This run uses the IHP SG13G2 PDK with a modified .lib file. The gates' delay, capacitance and power values were changed, so the results differ from those of the original IHP SG13G2. The other PDK files (.lef, .gds, wire RC) are unchanged.

**config.mk**
```make
export PLATFORM = ihp-sg13g2
export DESIGN_NAME = pixel_read_seq
export DESIGN_NICKNAME = d
export VERILOG_FILES = /design/src/rtl/pixel_read_seq.sv
export SDC_FILE = /design/constraint.sdc
export NUM_CORES = 1
export LEC_CHECK = 0
export ABC_CLOCK_PERIOD_IN_PS = 1300
export BUFFER_PORTS_ARGS = -buffer_cell sg13g2_buf_2
export CORE_MARGIN = 22
export CORE_UTILIZATION = 40
export CTS_CLUSTER_DIAMETER = 40
export DETAILED_ROUTE_END_ITERATION = 10
export LIB_FILES = /design/modified/sg13g2_stdcell_typ_1p20V_25C.lib
export PLACE_DENSITY = 0.58
export SYNTH_ARGS = -nofsm -noshare
export SYNTH_HDL_FRONTEND = slang
export SYNTH_SLANG_ARGS = --single-unit
```
**constraint.sdc**
```tcl
create_clock -name clk_p -period 1.3 [get_ports clk_p]
set_input_delay 0.195 -clock clk_p [delete_from_list [all_inputs] [get_ports clk_p]]
set_output_delay 0.195 -clock clk_p [all_outputs]
set_load 0.01 [all_outputs]
```
**src/rtl/pixel_read_seq.sv**
```systemverilog
// pixel_read_seq: claims the SRAM clock, reads an address window and streams it out as valid/ready pixels
module pixel_read_seq #(
  parameter int DW     = 64,
  parameter int AW     = 9,
  parameter int SW_CYC = 4
) (
  input  logic          clk_p,
  input  logic          rst_n,
  input  logic          start_i,
  input  logic [AW-1:0] base_addr_i,
  input  logic [AW:0]   len_i,
  output logic          busy_o,
  output logic          done_o,
  output logic          pixel_trigger_o,
  output logic          pixel_trigger_done_o,
  output logic          rd_o,
  output logic [AW-1:0] addr_rd_o,
  input  logic [DW-1:0] sram_data_i,
  output logic          pix_valid_o,
  output logic [DW-1:0] pix_data_o,
  output logic          pix_last_o,
  input  logic          pix_ready_i
);
  typedef enum logic [2:0] {IDLE, SWITCH, READ, DRAIN, DONE} state_t;
  localparam logic [AW:0] DEPTH = {1'b1, {AW{1'b0}}};
  localparam logic [AW:0] ONE   = {{AW{1'b0}}, 1'b1};
  state_t        state, state_nx;
  logic [3:0]    sw_cnt;
  logic [AW:0]   len_sat, last_idx, issued, accepted;
  logic [AW-1:0] base_q, addr_q;
  logic          nz_q, inflight, wr_ptr, rd_ptr, pop;
  logic [1:0]    fifo_cnt, occ;
  logic [DW-1:0] fifo_mem [2];
  always_comb begin
    len_sat              = len_i > DEPTH ? DEPTH : len_i;
    pix_valid_o          = fifo_cnt != 2'd0;
    pop                  = pix_valid_o && pix_ready_i;
    occ                  = fifo_cnt + 2'(inflight) - 2'(pop);
    pix_data_o           = pix_valid_o ? fifo_mem[rd_ptr] : '0;
    pix_last_o           = pix_valid_o && accepted == last_idx;
    rd_o                 = state == READ && occ < 2'd2;
    addr_rd_o            = rd_o ? base_q + issued[AW-1:0] : addr_q;
    busy_o               = state != IDLE;
    done_o               = state == DONE;
    pixel_trigger_o      = state == SWITCH || state == READ || state == DRAIN;
    pixel_trigger_done_o = done_o && nz_q;
    state_nx             = state;
    unique case (state)
      IDLE:    if (start_i) state_nx = len_sat == '0 ? DONE : SWITCH;
      SWITCH:  if (sw_cnt == 4'(SW_CYC - 1)) state_nx = READ;
      READ:    if (rd_o && issued == last_idx) state_nx = DRAIN;
      DRAIN:   if (pop && accepted == last_idx) state_nx = DONE;
      default: state_nx = IDLE;
    endcase
  end
  always_ff @(posedge clk_p or negedge rst_n)
    if (!rst_n) state <= IDLE;
    else state <= state_nx;
  always_ff @(posedge clk_p or negedge rst_n) begin
    if (!rst_n) begin
      sw_cnt      <= '0;
      base_q      <= '0;
      last_idx    <= '0;
      nz_q        <= 1'b0;
      issued      <= '0;
      accepted    <= '0;
      addr_q      <= '0;
      inflight    <= 1'b0;
      wr_ptr      <= 1'b0;
      rd_ptr      <= 1'b0;
      fifo_cnt    <= '0;
      fifo_mem[0] <= '0;
      fifo_mem[1] <= '0;
    end else begin
      sw_cnt <= state == SWITCH ? sw_cnt + 4'd1 : 4'd0;
      if (state == IDLE && start_i) begin
        base_q   <= base_addr_i;
        last_idx <= len_sat - ONE;
        nz_q     <= len_sat != '0;
        issued   <= '0;
        accepted <= '0;
      end else begin
        issued   <= issued + (AW+1)'(rd_o);
        accepted <= accepted + (AW+1)'(pop);
      end
      addr_q   <= addr_rd_o;
      inflight <= rd_o;
      if (inflight) begin
        fifo_mem[wr_ptr] <= sram_data_i;
        wr_ptr           <= ~wr_ptr;
      end
      if (pop) rd_ptr <= ~rd_ptr;
      fifo_cnt <= fifo_cnt + 2'(inflight) - 2'(pop);
    end
  end
endmodule

```
**ihp-sg13g2_excerpts/config.mk**
```make
# Excerpt of ihp-sg13g2/config.mk
# The design's config.mk overrides what is set with ?=.
export DONT_USE_CELLS += \
sg13g2_lgcp_1 \
sg13g2_sighold \
sg13g2_slgcp_1 \
sg13g2_dfrbp_2
export CORE_MARGIN ?= 17.5
export PLACE_DENSITY ?= 0.65
export MIN_ROUTING_LAYER    ?= Metal2
export MAX_ROUTING_LAYER    ?= Metal5
```
**ihp-sg13g2_excerpts/tech.lef**
```lef
# Excerpt of ihp-sg13g2/lef/sg13g2_tech.lef
LAYER Metal2
  TYPE ROUTING ;
  DIRECTION VERTICAL ;
  PITCH 0.48 ;
  WIDTH 0.20 ;
END Metal2
LAYER Metal3
  TYPE ROUTING ;
  DIRECTION HORIZONTAL ;
  PITCH 0.42 ;
  WIDTH 0.20 ;
END Metal3
LAYER Metal4
  TYPE ROUTING ;
  DIRECTION VERTICAL ;
  PITCH 0.48 ;
  WIDTH 0.20 ;
END Metal4
LAYER Metal5
  TYPE ROUTING ;
  DIRECTION HORIZONTAL ;
  PITCH 0.42 ;
  WIDTH 0.20 ;
END Metal5
# Excerpt of ihp-sg13g2/lef/sg13g2_stdcell.lef
SITE CoreSite
  CLASS CORE ;
  SIZE 0.48 BY 3.78 ;
END CoreSite
```
**ihp-sg13g2_excerpts/setRC.tcl**
```tcl
# Excerpt of ihp-sg13g2/setRC.tcl
# kohm/um and pF/um, for estimates until the routed wires are extracted.
set_layer_rc -layer Metal2 -resistance 2.53519E-03 -capacitance 1.69121E-04
set_layer_rc -layer Metal3 -resistance 1.54329E-03 -capacitance 1.82832E-04
set_layer_rc -layer Metal4 -resistance 6.31424E-04 -capacitance 1.66454E-04
set_layer_rc -layer Metal5 -resistance 6.84051E-04 -capacitance 8.57431E-05
set_wire_rc -signal -resistance 2.07259E-03 -capacitance 1.73072E-04
set_wire_rc -clock -resistance 2.48603E-03 -capacitance 1.44812E-04
```
**ihp-sg13g2_excerpts/modified/cells.lib**
```liberty
/* modified .lib: these are not the original PDK's values */
/* Excerpt of the modified library that the flow read. It holds, for a selection of cell families,
   the type with the most total area after synthesis of the first run. It also covers part of the
   worst setup path after layout of the first run. Some of that path's arcs have their delay table,
   with only the index points near the path's slews and loads. Of an arc's conditions, only those
   that set its delay on the path are kept. Further tables are examples, with their first few index
   points only. Other cells, attributes and tables are omitted. */
/* /design/modified/sg13g2_stdcell_typ_1p20V_25C.lib (modified) */
library (sg13g2_stdcell_typ_1p20V_25C) {
  delay_model : table_lookup;
  capacitive_load_unit (1,pf);
  leakage_power_unit : "1pW";
  time_unit : "1ns";
  voltage_unit : "1V";
  nom_voltage : 1.2;
  power_lut_template (POWER_7x7ds1) {
    variable_1 : input_transition_time;
    variable_2 : total_output_net_capacitance;
  }
  lu_table_template (TIMING_DELAY_7x7ds1) {
    variable_1 : input_net_transition;
    variable_2 : total_output_net_capacitance;
  }
  power_lut_template (passive_POWER_7x1ds1) {
    variable_1 : input_transition_time;
  }
  cell (sg13g2_a21oi_1) {
    area : 9.072;
    cell_leakage_power : 143.096;
    pin (Y) {
      direction : "output";
      function : "!((A1*A2)+B1)";
      max_capacitance : 0.3;
      timing () {
        related_pin : "B1";
        timing_sense : negative_unate;
        timing_type : combinational;
        when : "(A1 * !A2)";
        cell_fall (TIMING_DELAY_7x7ds1) {
          index_1 ("0.0186, 0.0966, 0.174");
          index_2 ("0.001, 0.0234");
          values ( \
            "0.0129114, 0.0431248", \
            "0.0255481, 0.0699033", \
            "0.0322726, 0.089911" \
          );
        }
      }
      internal_power () {
        related_pin : "B1";
        rise_power (POWER_7x7ds1) {
          index_1 ("0.0186, 0.0966");
          index_2 ("0.001, 0.0234");
          values ( \
            "0.00143311, 0.00171904", \
            "0.00139512, 0.00156001" \
          );
        }
      }
    }
    pin (A1) {
      direction : "input";
      capacitance : 0.00379754;
    }
    pin (A2) {
      direction : "input";
      capacitance : 0.00384236;
    }
    pin (B1) {
      direction : "input";
      capacitance : 0.00362665;
    }
  }
  cell (sg13g2_and2_1) {
    area : 9.072;
    cell_leakage_power : 275.22;
    pin (X) {
      direction : "output";
      function : "(A*B)";
      max_capacitance : 0.3;
      timing () {
        related_pin : "A";
        timing_sense : positive_unate;
        timing_type : combinational;
        cell_rise (TIMING_DELAY_7x7ds1) {
          index_1 ("0.0186, 0.0966");
          index_2 ("0.001, 0.0234");
          values ( \
            "0.0351377, 0.0715935", \
            "0.0521982, 0.0891699" \
          );
        }
      }
    }
    pin (A) {
      direction : "input";
      capacitance : 0.00254256;
    }
    pin (B) {
      direction : "input";
      capacitance : 0.00253612;
    }
  }
  cell (sg13g2_buf_1) {
    area : 7.2576;
    cell_leakage_power : 175.404;
    pin (X) {
      direction : "output";
      function : "A";
      max_capacitance : 0.3;
    }
    pin (A) {
      direction : "input";
      capacitance : 0.00194652;
    }
  }
  cell (sg13g2_buf_2) {
    area : 9.072;
    pin (X) {
      direction : "output";
      function : "A";
      max_capacitance : 0.6;
      timing () {
        related_pin : "A";
        timing_sense : positive_unate;
        timing_type : combinational;
        cell_rise (TIMING_DELAY_7x7ds1) {
          index_1 ("0.0186, 0.0966");
          index_2 ("0.001, 0.0468");
          values ( \
            "0.0319589, 0.0719351", \
            "0.0532998, 0.0938921" \
          );
        }
      }
    }
    pin (A) {
      direction : "input";
      capacitance : 0.00225256;
    }
  }
  cell (sg13g2_dfrbpq_1) {
    area : 48.9888;
    cell_leakage_power : 1041.45;
    pin (Q) {
      direction : "output";
      function : "IQ";
      max_capacitance : 0.3;
      timing () {
        related_pin : "CLK";
        timing_sense : non_unate;
        timing_type : rising_edge;
        cell_fall (TIMING_DELAY_7x7ds1) {
          index_1 ("0.0186, 0.0966, 0.174");
          index_2 ("0.001, 0.0234, 0.039");
          values ( \
            "0.106457, 0.144291, 0.168174", \
            "0.132407, 0.170329, 0.194306", \
            "0.149852, 0.187754, 0.211705" \
          );
        }
      }
    }
    pin (CLK) {
      direction : "input";
      capacitance : 0.00315744;
      internal_power () {
        rise_power (passive_POWER_7x1ds1) {
          index_1 ("0.0186, 0.0966, 0.174");
          values ( \
            "0.0104945, 0.0101275, 0.0101526" \
          );
        }
      }
    }
    pin (D) {
      direction : "input";
      capacitance : 0.00161837;
    }
    pin (RESET_B) {
      direction : "input";
      capacitance : 0.00579879;
    }
    ff (IQ,IQN) {
      clear : "RESET_B'";
      clocked_on : "CLK";
      next_state : "D";
    }
  }
  cell (sg13g2_inv_1) {
    area : 5.4432;
    cell_leakage_power : 158.768;
    pin (Y) {
      direction : "output";
      function : "!(A)";
      max_capacitance : 0.3;
      timing () {
        related_pin : "A";
        timing_sense : negative_unate;
        timing_type : combinational;
        cell_rise (TIMING_DELAY_7x7ds1) {
          index_1 ("0.0186, 0.0966");
          index_2 ("0.001, 0.0234, 0.039");
          values ( \
            "0.0205647, 0.0848969, 0.128137", \
            "0.0398334, 0.127379, 0.172342" \
          );
        }
      }
    }
    pin (A) {
      direction : "input";
      capacitance : 0.00324022;
    }
  }
  cell (sg13g2_mux2_1) {
    area : 18.144;
    cell_leakage_power : 423.703;
    pin (X) {
      direction : "output";
      function : "(!S*A0)+(S*A1)";
      max_capacitance : 0.3;
      timing () {
        related_pin : "A1";
        timing_sense : positive_unate;
        timing_type : combinational;
        cell_rise (TIMING_DELAY_7x7ds1) {
          index_1 ("0.0186, 0.0966");
          index_2 ("0.001, 0.0234");
          values ( \
            "0.0458659, 0.0912528", \
            "0.0662656, 0.112667" \
          );
        }
      }
      internal_power () {
        related_pin : "S";
        rise_power (POWER_7x7ds1) {
          index_1 ("0.0186, 0.0966, 0.174");
          index_2 ("0.001, 0.0234, 0.039");
          values ( \
            "0.00626297, 0.00652559, 0.00654456", \
            "0.00619995, 0.00644924, 0.00648954", \
            "0.00617842, 0.00637886, 0.00642137" \
          );
        }
      }
    }
    pin (A0) {
      direction : "input";
      capacitance : 0.00233566;
    }
    pin (A1) {
      direction : "input";
      capacitance : 0.00242307;
    }
    pin (S) {
      direction : "input";
      capacitance : 0.00424226;
    }
  }
  cell (sg13g2_nand2b_1) {
    area : 9.072;
    cell_leakage_power : 203.216;
    pin (Y) {
      direction : "output";
      function : "!(!A_N*B)";
      max_capacitance : 0.3;
      timing () {
        related_pin : "A_N";
        timing_sense : positive_unate;
        timing_type : combinational;
        cell_rise (TIMING_DELAY_7x7ds1) {
          index_1 ("0.0186, 0.0966, 0.174");
          index_2 ("0.001, 0.0234, 0.039");
          values ( \
            "0.0276076, 0.0623084, 0.0853745", \
            "0.0452838, 0.0802871, 0.103452", \
            "0.0564318, 0.0917552, 0.114884" \
          );
        }
      }
    }
    pin (A_N) {
      direction : "input";
      capacitance : 0.00257851;
    }
    pin (B) {
      direction : "input";
      capacitance : 0.00347918;
    }
  }
  cell (sg13g2_nor2_1) {
    area : 7.2576;
    cell_leakage_power : 140.141;
    pin (Y) {
      direction : "output";
      function : "!(A+B)";
      max_capacitance : 0.3;
      timing () {
        related_pin : "B";
        timing_sense : negative_unate;
        timing_type : combinational;
        cell_fall (TIMING_DELAY_7x7ds1) {
          index_1 ("0.0186, 0.0966, 0.174");
          index_2 ("0.001, 0.0234");
          values ( \
            "0.0129438, 0.043507", \
            "0.0254859, 0.0706708", \
            "0.0321807, 0.0909526" \
          );
        }
      }
    }
    pin (A) {
      direction : "input";
      capacitance : 0.0026758;
    }
    pin (B) {
      direction : "input";
      capacitance : 0.00256877;
    }
  }
  cell (sg13g2_o21ai_1) {
    area : 9.072;
    cell_leakage_power : 217.821;
    pin (Y) {
      direction : "output";
      function : "!((A1+A2)*B1)";
      max_capacitance : 0.3;
      timing () {
        related_pin : "A1";
        timing_sense : negative_unate;
        timing_type : combinational;
        cell_rise (TIMING_DELAY_7x7ds1) {
          index_1 ("0.0186, 0.0966");
          index_2 ("0.001, 0.0234");
          values ( \
            "0.0414417, 0.138649", \
            "0.0591159, 0.15874" \
          );
        }
      }
    }
    pin (A1) {
      direction : "input";
      capacitance : 0.00340527;
    }
    pin (A2) {
      direction : "input";
      capacitance : 0.00337401;
    }
    pin (B1) {
      direction : "input";
      capacitance : 0.00324173;
    }
  }
  cell (sg13g2_or4_1) {
    area : 14.5152;
    cell_leakage_power : 163.824;
    pin (X) {
      direction : "output";
      function : "(A+B+C+D)";
      max_capacitance : 0.3;
      timing () {
        related_pin : "A";
        timing_sense : positive_unate;
        timing_type : combinational;
        cell_rise (TIMING_DELAY_7x7ds1) {
          index_1 ("0.0186, 0.0966, 0.174");
          index_2 ("0.001, 0.0234");
          values ( \
            "0.0682255, 0.138563", \
            "0.111736, 0.181919", \
            "0.141803, 0.213233" \
          );
        }
      }
    }
    pin (A) {
      direction : "input";
      capacitance : 0.00258785;
    }
    pin (B) {
      direction : "input";
      capacitance : 0.00249715;
    }
    pin (C) {
      direction : "input";
      capacitance : 0.00246439;
    }
    pin (D) {
      direction : "input";
      capacitance : 0.00238229;
    }
  }
  cell (sg13g2_xnor2_1) {
    area : 14.5152;
    pin (Y) {
      direction : "output";
      function : "!(A^B)";
      max_capacitance : 0.3;
      timing () {
        related_pin : "A";
        timing_sense : positive_unate;
        timing_type : combinational;
        when : "B";
        cell_rise (TIMING_DELAY_7x7ds1) {
          index_1 ("0.0966, 0.174");
          index_2 ("0.001, 0.0234");
          values ( \
            "0.101832, 0.169416", \
            "0.122603, 0.191275" \
          );
        }
      }
    }
    pin (A) {
      direction : "input";
      capacitance : 0.00573423;
    }
    pin (B) {
      direction : "input";
      capacitance : 0.00519008;
    }
  }
  cell (sg13g2_xor2_1) {
    area : 14.5152;
    cell_leakage_power : 214.388;
    pin (X) {
      direction : "output";
      function : "(A^B)";
      max_capacitance : 0.3;
    }
    pin (A) {
      direction : "input";
      capacitance : 0.00586018;
    }
    pin (B) {
      direction : "input";
      capacitance : 0.00523832;
    }
  }
}
```
Results with the modified .lib:
After elaboration in Yosys (flattened, before gate mapping)
Index checks and enable logic that the tools add are counted.
- input port bits: 87
- word-level logic and storage cells: 75
- register bits after elaboration: 189
- output and inout bits: 80
- bitwise gates (word level): 4
- reduce and logical (&&, ||, !) cells: 16
- add/subtract/negate cells: 7
- multiplexer cells: 18
- magnitude comparators: 5
- eq/ne operators: 11
- operators by type and width (kind ; number):
    two-way mux 64 bit ; 5
    bitwise mux 128 bit ; 1
    demux 64 bit (select 1 bit) ; 1
    two-way mux 10 bit ; 3
    adder 10 x 1 -> 10 bit ; 2
    equality test 10 bit ; 2
    two-way mux 3 bit ; 5
    case mux 3 bit (4 select lines) ; 1
    greater-than comparator 10 bit, second input constant ; 1
    logical NOT 10 bit ; 1
    nonzero test 10 bit ; 1
    subtractor 10 x 1 -> 10 bit, second input constant ; 1
    adder 9 bit ; 1
    two-way mux 9 bit ; 1
    logical AND 1 bit ; 8
    equality test 3 x 2 -> 1 bit, second input constant ; 2
    != test 2 x 1 -> 1 bit, second input constant ; 3
    adder 4 x 1 -> 4 bit, second input constant ; 1
    equality test 4 x 2 -> 1 bit, second input constant ; 1
    >= comparator 2 bit, second input constant ; 2
    two-way mux 4 bit ; 1
    NOT 1 -> 2 bit ; 2
    AND reduction 4 bit ; 1
    equality test 3 x 1 -> 1 bit, second input constant ; 1
    other kinds (11) ; 13

Depth between registers and ports, before layout
Gate-level depths: netlist of the first run.
- word-level depth: 8
- gate-level depth with buffers: 9
- mapped depth without buffers: 7

Worst setup path after synthesis of the first run
Ideal clock, no wire load.
- path kind: in2out
- start: input port pix_ready_i
- end: output port addr_rd_o[7]
- buffers on the path: 3
- arrival time: 0.737 ns
- stages on the path: 7
- setup slack: 0.368 ns
- cell sequence: buf_2 -> nor2b_1 -> mux2_1 -> a21oi_2 -> buf_2 -> buf_1 -> mux2_1
- longest elaborated chain between the ends: 5
- RTL lines (what ; line ; RTL):
    start, declared ; 22 ; input logic pix_ready_i
    logical AND 1 bit ; 37 ; pop = pix_valid_o && pix_ready_i;
    subtractor 2 x 1 -> 2 bit ; 38 ; occ = fifo_cnt + 2'(inflight) - 2'(pop);
    less-than comparator 2 bit ; 41 ; rd_o = state == READ && occ < 2'd2;
    logical AND 1 bit ; 41 ;
    net rd_o ; 16 ; output logic rd_o,
    two-way mux 9 bit ; 42 ; addr_rd_o = rd_o ? base_q + issued[AW-1:0] : addr_q;
    end, declared ; 17 ; output logic [AW-1:0] addr_rd_o,
The timed path passes the listed nets, and every way through them passes these cells.

Worst setup path in the final report of the first run
- start: register issued[0]
- end: output port addr_rd_o[7]
- longest elaborated chain between the ends: 2
- RTL lines (what ; line ; RTL):
    start, declared ; 29 ; logic [AW:0] len_sat, last_idx, issued, accepted;
    start signal, assigned ; 83 ; issued <= issued + (AW+1)'(rd_o);
    adder 9 bit ; 42 ;
    two-way mux 9 bit ; 42 ;
Every way passes these cells.

Use of the excerpt's cells after synthesis of the first run
- instances and area (library cell ; number ; area of all instances (um2)):
    dfrbpq_1 ; 189 ; 9258.9
    mux2_1 ; 142 ; 2576.4
    a21oi_1 ; 76 ; 689.5
    nand2b_1 ; 70 ; 635.0
    xor2_1 ; 34 ; 493.5
    buf_1 ; 64 ; 464.5
    xnor2_1 ; 32 ; 464.5
    nor2_1 ; 49 ; 355.6
    o21ai_1 ; 15 ; 136.1
    inv_1 ; 14 ; 76.2
    and2_1 ; 7 ; 63.5
    buf_2 ; 4 ; 36.3
    or4_1 ; 1 ; 14.5
    other types (18) ; 148 ; 1327.8
    total ; 845 ; 16592.4

Worst setup path after layout of the first run, arc by arc
With extracted wires. A load is pins plus wire; the timer also models wire resistance, so a delay can differ from the table's value at that load.
- path kind: reg2out
- clock arrival at the launching flip-flop: 0.1810 ns
- arc by arc (library cell ; arc ; edges ; input wire delay (ns) ; input slew (ns) ; output load (pF) ; cell delay (ns)):
    dfrbpq_1 ; CLK->Q ; rise->fall ; 0.0000 ; 0.0156 ; 0.0368 ; 0.1636
    a22oi_1 ; B2->Y ; fall->rise ; 0.0004 ; 0.0814 ; 0.0110 ; 0.0772
    nor2_1 ; B->Y ; rise->fall ; 0.0001 ; 0.0744 ; 0.0144 ; 0.0462
    a221oi_1 ; B2->Y ; fall->rise ; 0.0002 ; 0.0362 ; 0.0037 ; 0.0799
    buf_2 ; A->X ; rise->rise ; 0.0000 ; 0.0665 ; 0.0138 ; 0.0563
    a21oi_1 ; B1->Y ; rise->fall ; 0.0002 ; 0.0229 ; 0.0035 ; 0.0170
    nor2_1 ; A->Y ; fall->rise ; 0.0000 ; 0.0268 ; 0.0205 ; 0.0937
    xnor2_1 ; A->Y ; rise->rise ; 0.0004 ; 0.1076 ; 0.0034 ; 0.1120
    mux2_1 ; A1->X ; rise->rise ; 0.0000 ; 0.0652 ; 0.0083 ; 0.0731
    buf_2 ; A->X ; rise->rise ; 0.0001 ; 0.0317 ; 0.0155 ; 0.0481
- arrival time: 0.9498 ns
- required time: 1.1050 ns
- setup slack: 0.1552 ns

Results with the modified .lib:
==> out/results.ini, run 1 <==
[global_routing]
grt_use_total = 0.06954
grt_pass1_vias = 7167
grt_max_degree = 17
grt_pass1_wl_um = 49350
antenna_found_initial = 0
grt-ovfl-total = 0

[floorplanning]
start_util = 0.4070
fp.dieH_um = 247.7
ios = 167
die-area_mm2 = 0.06134
core_mm2 = 0.04077
die_w_um = 247.7
tapCellCount = 0
row_count = 53

[critical_path]
critPathLaunch = issued[0]$_DFF_PN0_
crit_path_end = addr_rd_o[7]
r2r_cells = 8
critPathMaxFanout = 7
path_class = reg2out
ff2ff_setup_slack_ns = 0.41
r2r-end = issued[8]$_DFF_PN0_
crit_required_ns = 1.11
crit_path_end_kind = output port
timing.rr.start = inflight$_DFF_PN0_
start_kind = flop
worstPathArrival_ns = 0.95

[finish]
layout.nets = 1180
post-route-util = 0.4869
fill_cells = 2334
drive_gt1_frac = 0.2139
diodes = 0
syn2layout_area_growth_pct = 19.64

[sta]
hold_violations = 0
fin_skew_ns = 0.005297
report.final.slew_viol_count = 0
layout_min_cycle_time_ns = 1.145
tns_ns = 0
fanout_violations = 1
post-route-period-util = 0.8806
max_freq_mhz = 873.5
rsz0062_at_grt = no
setup_violations = 0
layout_setup_ws_ns = 0.1552
worst_pin_slew_ns = 0.2751
maxSlewHeadroom = 0.8903

[logic_synthesis]
ys_types = 31
synth_top_area_share = 0.5580
synth.top_cells.by_area = dfrbpq_1 56%, mux2_1 16%, a21oi_1 4.2%
syn_inst = 845
syn-num-nets = 932
netlist_area_mm2 = 0.01659
yosysSeqAreaShare = 0.5580
ys_ff_latch = 189
yosysTopAreaCell = dfrbpq_1
avgSynthCellArea_um2 = 19.64
yosys_warnings = 1

[routing]
postRouteAntennaNets = 0
metal4_length_um = 83
dr_wl_metal3_um = 15050
routedWlPerCell_um = 29.37
via_per_inst = 5.855
via_count = 6405
wl_metal2_um = 17000
drtIter0Drc = 179
wl_um = 32130
drt_pass1_iterations = 4
drc_errors = 0

[clocking]
cts_root_buf = buf_8
cts_tree = built
clkSinkCount = 189
clkLatencyLatePin_ns = 0.18
path_clk_slew_ns = 0.02
cts_hold_buf = 0
htreeDepth = 5
cts_resized = 0
cts_inserted_buffers = 49
cts_buffer_depth = 3
cts_setup_buffers = 0

[placement]
dp_slack_ns = 0.2888
place_hpwl_um = 24840
gp_congestion = 0.5636
numPortBuffers = 166

[pwr]
power_density_mw_per_mm2 = 656.8
ir_worst_vdd_v = 0.01718
p_leak_uw = 2.406

[worst_hold_path]
holdCritPathClass = in2reg

[flow_run]
max_cap_violations = 0

[status]
violations = fanout limit
status = complete, but fails checks

-- synthesized netlist by cell type, drive strengths merged --
cell,count
and3,3
buf,71
a221oi,2
or4,1
a22oi,8
nand2b,71
nand4,6
xor2,34
dfrbpq,189
xnor2,32
a21oi,77
nor4,7
a21o,3
nand2,86
and2,7
nor3,12
mux2,142
and4,1
nand3,10
inv,14
nor2b,5
o21ai,15
nor2,49
-- how the worst min path moves through the flow --
stage | depth (start not counted) | slack (ns) | from | end
final | 3 | 0.10 | base_addr_i[5] | base_q[5]$_DFFE_PN0P_
after global placement | 2 | 0.19 | addr_q[6]$_DFF_PN0_ | addr_q[6]$_DFF_PN0_
after detailed placement | 2 | 0.19 | addr_q[0]$_DFF_PN0_ | addr_q[0]$_DFF_PN0_
after global routing | 3 | 0.08 | base_addr_i[2] | base_q[2]$_DFFE_PN0P_
after CTS | 3 | 0.09 | base_addr_i[5] | base_q[5]$_DFFE_PN0P_
after floorplan | 1 | 0.18 | sw_cnt[0]$_DFF_PN0_ | sw_cnt[0]$_DFF_PN0_
-- stage by stage --
step | hold slack, ns | total power, µW | std cells | area, µm²
finish | 0.1044 | 13040 | 1094 | 19850
floorplan | 0.1760 | 8009 | 845 | 16590
detailed placement | 0.1879 | 8310 | 1039 | 18280
global route | 0.08471 | 13470 | 1094 | 19850
CTS | 0.08784 | 13130 | 1091 | 19830
global placement | 0.1891 | 8302 | 1039 | 18280
-- worst max-delay path, stage by stage (launching register included) --
cell	delay, ns
dfrbpq_1	0.16
a22oi_1	0.08
nor2_1	0.05
a221oi_1	0.08
buf_2	0.06
a21oi_1	0.02
nor2_1	0.09
xnor2_1	0.11
mux2_1	0.07
buf_2	0.05
-- routing by layer --
metal   share of wire  up-vias  global-route usage
Metal1              -     3480                   -
Metal2           0.53     2904              0.1636
Metal3           0.47       21              0.1189
Metal4         0.0026        0                   0
Metal5              0        -                   0
-- registers in the layout, indices dropped and copies added, names as in the netlist, 2 cells and up --
signal and cells:
fifo_mem 128, accepted 10, issued 10, last_idx 10, addr_q 9, base_q 9
sw_cnt 4, state 3, fifo_cnt 2
-- cells in the final DEF (no fill, tap or decap), drive strengths merged --
| master | count |
|---|---|
| a21o | 3 |
| a21oi | 77 |
| a221oi | 2 |
| a22oi | 8 |
| and2 | 7 |
| and3 | 3 |
| and4 | 1 |
| buf | 320 |
| dfrbpq | 189 |
| inv | 14 |
| mux2 | 142 |
| nand2 | 86 |
| nand2b | 71 |
| nand3 | 10 |
| nand4 | 6 |
| nor2 | 49 |
| nor2b | 5 |
| nor3 | 12 |
| nor4 | 7 |
| o21ai | 15 |
| or4 | 1 |
| xnor2 | 32 |
| xor2 | 34 |
-- area by class of cell --
cell class | instances | area (µm²) | area share
Inverter | 14 | 76.20 | 0.003839
Clock buffer | 52 | 1548 | 0.07796
Multi-Input combinational cell | 571 | 6704 | 0.3377
Timing Repair Buffer | 268 | 2264 | 0.1141
Sequential cell | 189 | 9259 | 0.4664
-- report_power, final --
| group | internal, µW | switching (µW) | total, µW |
|---|---|---|---|
| registers | 7510 | 86.2 | 7600 |
| logic | 287 | 388 | 674 |
| clock network | 2980 | 1780 | 4770 |
-- cells by family after synthesis --
kind of cell / synth area share
buf+inv: 0.03794
xor+xnor: 0.05774
mux: 0.1553
compound gates: 0.05991
simple gates: 0.1311
flops: 0.5580
No activity file was read; power rests on OpenSTA's default activity.
==> run 2: changes to the inputs <==
CORE_ASPECT_RATIO = 1.4   (was not set)
Results with the modified .lib:
==> run 2 against run 1 <==
Net effect:
- the flow still finishes with violations (fanout limit)
- cell area is essentially flat
- sequential power is essentially flat
- largest cell class unchanged
- total power is essentially flat
- register-to-register slack gained 0.05 ns
- maximum frequency shrank 1.9%
- global-route usage grew 0.15 points
- core utilization shrank 0.14 points
- critical path depth is the same
==> out/results.ini, run 2 (synthesized netlist as in run 1, its figures left out) <==
[status]
status = complete, but fails checks
violations = fanout limit

[routing]
via_per_inst = 5.887
wl_um = 32600
drt_pass1_iterations = 4
via_count = 6458
drc_errors = 0
drtIter0Drc = 211
postRouteAntennaNets = 0
routedWlPerCell_um = 29.72

[pwr]
ir_worst_vdd_v = 0.009518
p_leak_uw = 2.421
power_density_mw_per_mm2 = 656.6

[floorplanning]
row_count = 63
tapCellCount = 0
ios = 167
fp.dieH_um = 285.0
start_util = 0.4055
die-area_mm2 = 0.06160
core_mm2 = 0.04092
die_w_um = 216.1

[sta]
rsz0062_at_grt = no
fin_skew_ns = 0.002622
fanout_violations = 1
setup_violations = 0
tns_ns = 0
layout_min_cycle_time_ns = 1.167
worst_pin_slew_ns = 0.2151
post-route-period-util = 0.8978
report.final.slew_viol_count = 0
max_freq_mhz = 856.8
hold_violations = 0
maxSlewHeadroom = 0.9142

[clocking]
clkLatencyLatePin_ns = 0.19
cts_hold_buf = 0
cts_inserted_buffers = 49
htreeDepth = 5
clkSinkCount = 189
path_clk_slew_ns = 0.02
cts_root_buf = buf_8
cts_tree = built
cts_buffer_depth = 3

[critical_path]
critPathMaxFanout = 7
crit_required_ns = 1.11
crit_chain = a22oi_1, nor2_1, a221oi_1, buf_2, a21oi_1, nor2_1, xnor2_1, mux2_1, buf_2
cpPeakStageDelay_ns = 0.17
path_class = reg2out
start_kind = flop
worstPathArrival_ns = 0.97
crit_path_end_kind = output port
crit_slowest_cell = dfrbpq_1

[placement]
numPortBuffers = 166
gp_congestion = 0.5376
place_hpwl_um = 25340

[global_routing]
grt_pass1_vias = 7085
grt-ovfl-total = 0
grt_pass1_wl_um = 49620
grt_max_degree = 17
antenna_found_initial = 0
grt_use_total = 0.07099

[finish]
syn2layout_area_growth_pct = 19.74
final_common_cell = dfrbpq_1
largest_reg_flops = 128
post-route-util = 0.4855
diodes = 0
drive_gt1_frac = 0.2106
largest-register = fifo_mem
layout.nets = 1183
final_cell_mix = 189 x dfrbpq_1, 173 x buf_2, 142 x mux2_1

[worst_hold_path]
holdCritPathClass = in2reg

[flow_run]
max_cap_violations = 0

run 2: changes by cell type in the layout (fill, tap and decap cells not counted), sizes merged:
cell / change
buf: +3
run 2: final cells by class:
type	instances	area, µm²
Multi-Input combinational cell	571	6704
Timing Repair Buffer	271	2281
Clock buffer	52	1548
Inverter	14	76.20
Fill cell	2343	21050
Sequential cell	189	9259
run 2: worst paths after layout:
kind	from	endpoint	slack, ns	depth (start not counted)
hold / removal	base_addr_i[2]	base_q[2]$_DFFE_PN0P_	0.10	3
min in group asynchronous	rst_n	fifo_mem[66]$_DFFE_PN0P_	0.23	2
max in group asynchronous	rst_n	fifo_mem[122]$_DFFE_PN0P_	0.72	4
hold reg to reg	addr_q[4]$_DFF_PN0_	addr_q[4]$_DFF_PN0_	0.19	2
setup reg to reg	inflight$_DFF_PN0_	issued[8]$_DFF_PN0_	0.46	7
setup / recovery	issued[0]$_DFF_PN0_	addr_rd_o[7]	0.13	9
run 2: critical path, delay by kind of cell, from the launching register on:
| kind | cells | cell delay, ns |
|---|---|---|
| AOI/OAI and AO/OA | 3 | 0.18 |
| xor gates and xnor gates | 1 | 0.12 |
| buffers and inverters | 2 | 0.11 |
| DFF | 1 | 0.17 |
| muxes | 1 | 0.07 |
| and+or+nand+nor | 2 | 0.16 |
run 2: power by group:
| group | internal, µW | switching [µW] |
|---|---|---|
| Combinational | 290 | 393 |
| Sequential | 7510 | 86.0 |
| Clock | 2980 | 1780 |
run 2: repair_timing:
| item | 4_1_cts | 5_1_grt |
|---|---|---|
| resized for setup | 0 | 0 |
| setup buffers | 0 | 3 |
| endpoints found under the setup margin | 0 | 1 |
run 2: metal layers:
| metal | track usage | up-vias | wire length, µm |
|---|---|---|---|
| Metal4 | 0 | 0 | 253 |
| Metal1 | - | 3489 | - |
| Metal3 | 0.1094 | 44 | 14080 |
| Metal2 | 0.1833 | 2925 | 18270 |
| Metal5 | 0 | - | 0 |
run 2: stage by stage:
step	cells	setup WS [ns]	cell area [µm²]	total power, µW	hold slack, ns
after floorplan	845	0.3681	16590	8009	0.1760
after global placement	1042	0.2852	18300	8311	0.1866
after detailed placement	1042	0.2708	18300	8320	0.1874
after CTS	1094	0.07266	19840	13130	0.08532
after global routing	1097	0.03978	19870	13460	0.07714
final	1097	0.1328	19870	13050	0.1049
==> run 3: changes to the inputs <==
ABC_AREA = 1   (was not set)
Results with the modified .lib:
==> run 3 against run 2 <==
Net effect:
- the run still ends with fanout limit unresolved
- cell area grew 0.14%
- maximum frequency grew 4.2%
- clock-buffer cell count is the same
- synthesized area shrank 0.75%
- clock power is essentially flat
- final cell count grew 22%
- non-clock buffer count grew 15
- total power grew 80%
- clock skew grew 0.0066 ns
- sequential share of layout area shrank 0.064 points
- highest routed layer unchanged
==> out/results.ini, run 3 <==
[status]
status = complete, but fails checks
violations = fanout limit

[clocking]
cts_setup_buffers = 0
cts_inserted_buffers = 49
clkSinkCount = 189
htreeDepth = 5
clkLatencyLatePin_ns = 0.19
cts_root_buf = buf_8
path_clk_slew_ns = 0.02
cts_resized = 0
cts_tree = built
cts_buffer_depth = 3
cts_hold_buf = 0

[logic_synthesis]
synth.top_cells.by_area = dfrbpq_1 56%, o21ai_1 8.0%, nand2_1 8.0%
ys_ff_latch = 189
syn-num-nets = 1159
synth_top_area_share = 0.5623
synth_ff_type = dfrbpq_1
avgSynthCellArea_um2 = 15.36
yosysSeqAreaShare = 0.5623
synth_most_common_cell = dfrbpq_1
syn_inst = 1072
yosysTopAreaCell = dfrbpq_1
yosys_warnings = 1
yosys-top-cells-count = 189 x dfrbpq_1, 181 x nand2_1, 176 x nor2_1
ys_types = 30
netlist_area_mm2 = 0.01647

[pwr]
p_leak_uw = 2.391
power_density_mw_per_mm2 = 1181
power_uw = 23490
ir_worst_vdd_v = 0.01645

[routing]
drc_errors = 0
wl_um = 34730
drt_pass1_iterations = 4
drtIter0Drc = 321
via_per_inst = 5.687
routedWlPerCell_um = 25.86
via_count = 7638
postRouteAntennaNets = 0

[finish]
largest-register = fifo_mem
layout.nets = 1429
drive_gt1_frac = 0.1869
final_cell_mix = 189 x dfrbpq_1, 181 x nand2_1, 176 x nor2_1
stdcell_count = 1343
syn2layout_area_growth_pct = 20.81
fill_cells = 2423
diodes = 0
final_common_cell = dfrbpq_1
largest_reg_flops = 128
design_area_mm2 = 0.01989
post-route-util = 0.4875

[worst_hold_path]
hp-start = base_addr_i[7]
holdCritPathClass = in2reg

[critical_path]
critPathMaxFanout = 5
crit_path_end_kind = output port
critPathLaunch = issued[3]$_DFF_PN0_
start_kind = flop
worstPathArrival_ns = 0.93
ff2ff_setup_slack_ns = 0.40
path_class = reg2out
timing.rr.start = inflight$_DFF_PN0_
crit_required_ns = 1.11

[sta]
fin_skew_ns = 0.009209
post-route-period-util = 0.8618
setup_violations = 0
hold_violations = 0
max_freq_mhz = 892.6
report.final.slew_viol_count = 0
layout_min_cycle_time_ns = 1.120
worst_pin_slew_ns = 0.2035
maxSlewHeadroom = 0.9188
tns_ns = 0
rsz0062_at_grt = no
fanout_violations = 1

[global_routing]
antenna_found_initial = 0
grt-ovfl-total = 0
grt_pass1_wl_um = 53150
grt_max_degree = 17
grt_pass1_vias = 7952
grt_use_total = 0.07590

[flow_run]
max_cap_violations = 0

[floorplanning]
tapCellCount = 0
ios = 167
start_util = 0.4035
fp.dieH_um = 284.1
die-area_mm2 = 0.06121
row_count = 63
die_w_um = 215.5
core_mm2 = 0.04081

[placement]
gp_congestion = 0.5085
place_area_mm2 = 0.01835
numPortBuffers = 166
place_hpwl_um = 27310
dp_cells = 1291

-- run 3: cell families (layout without fill, tap and decap cells) --
group	count (synthesis)	in the layout	synth area share
AO/OA/AOI/OAI	168	168	0.09397
AND/OR/NAND/NOR	501	501	0.2420
buffers and inverters	178	449	0.06809
multiplexers	9	9	0.009916
XOR/XNOR	27	27	0.02380
flip-flops	189	189	0.5623
-- run 3: stage by stage --
step,setup slack (ns),hold slack [ns]
6_report,0.1797,0.1174
5_1_grt,0.05661,0.09054
4_1_cts,0.1405,0.08980
2_1_floorplan,0.4749,0.1605
3_5_place_dp,0.3090,0.1724
3_3_place_gp,0.3192,0.1698
-- run 3: report_power, final --
group	switching, µW	internal, µW	total [µW]
registers	992	11000	12000
clock network	1810	2980	4790
logic	4340	2360	6710
total	7140	16300	23500
-- run 3: cell type report --
cell class / count / area [µm²] / area share
Timing Repair Buffer: 286 / 2386 / 0.1199
Clock buffer: 52 / 1548 / 0.07779
Sequential cell: 189 / 9259 / 0.4654
Inverter: 111 / 615.1 / 0.03092
Multi-Input combinational cell: 705 / 6087 / 0.3060
-- run 3: per-layer routing --
metal | global-route usage | up-vias | wire [µm]
Metal3 | 0.1144 | 69 | 14840
Metal5 | 0 | - | 0
Metal2 | 0.1977 | 3459 | 19380
Metal4 | 0 | 0 | 515
Metal1 | - | 4110 | -
-- run 3: worst paths after layout --
check                                      endpoint  cells past startpoint
max reg2reg                     issued[9]$_DFF_PN0_                     12
max in group asynchronous  fifo_mem[15]$_DFFE_PN0P_                      4
min                           base_q[7]$_DFFE_PN0P_                      3
min in group asynchronous       sw_cnt[2]$_DFF_PN0_                      2
max                                    addr_rd_o[7]                     13
min reg2reg                     sw_cnt[0]$_DFF_PN0_                      1
-- run 3: worst max-delay path, stage by stage (launching register included) --
cell and delay (ns):
dfrbpq_1 0.17, xor2_1 0.17, nand2_1 0.04, nand2_1 0.02, nand2_1 0.03, nand2_1 0.02
nand2_1 0.03, nand2_1 0.02, nand2_1 0.04, nand2_1 0.03, nor2_1 0.02, nor3_1 0.06
nand2b_1 0.04, buf_2 0.04
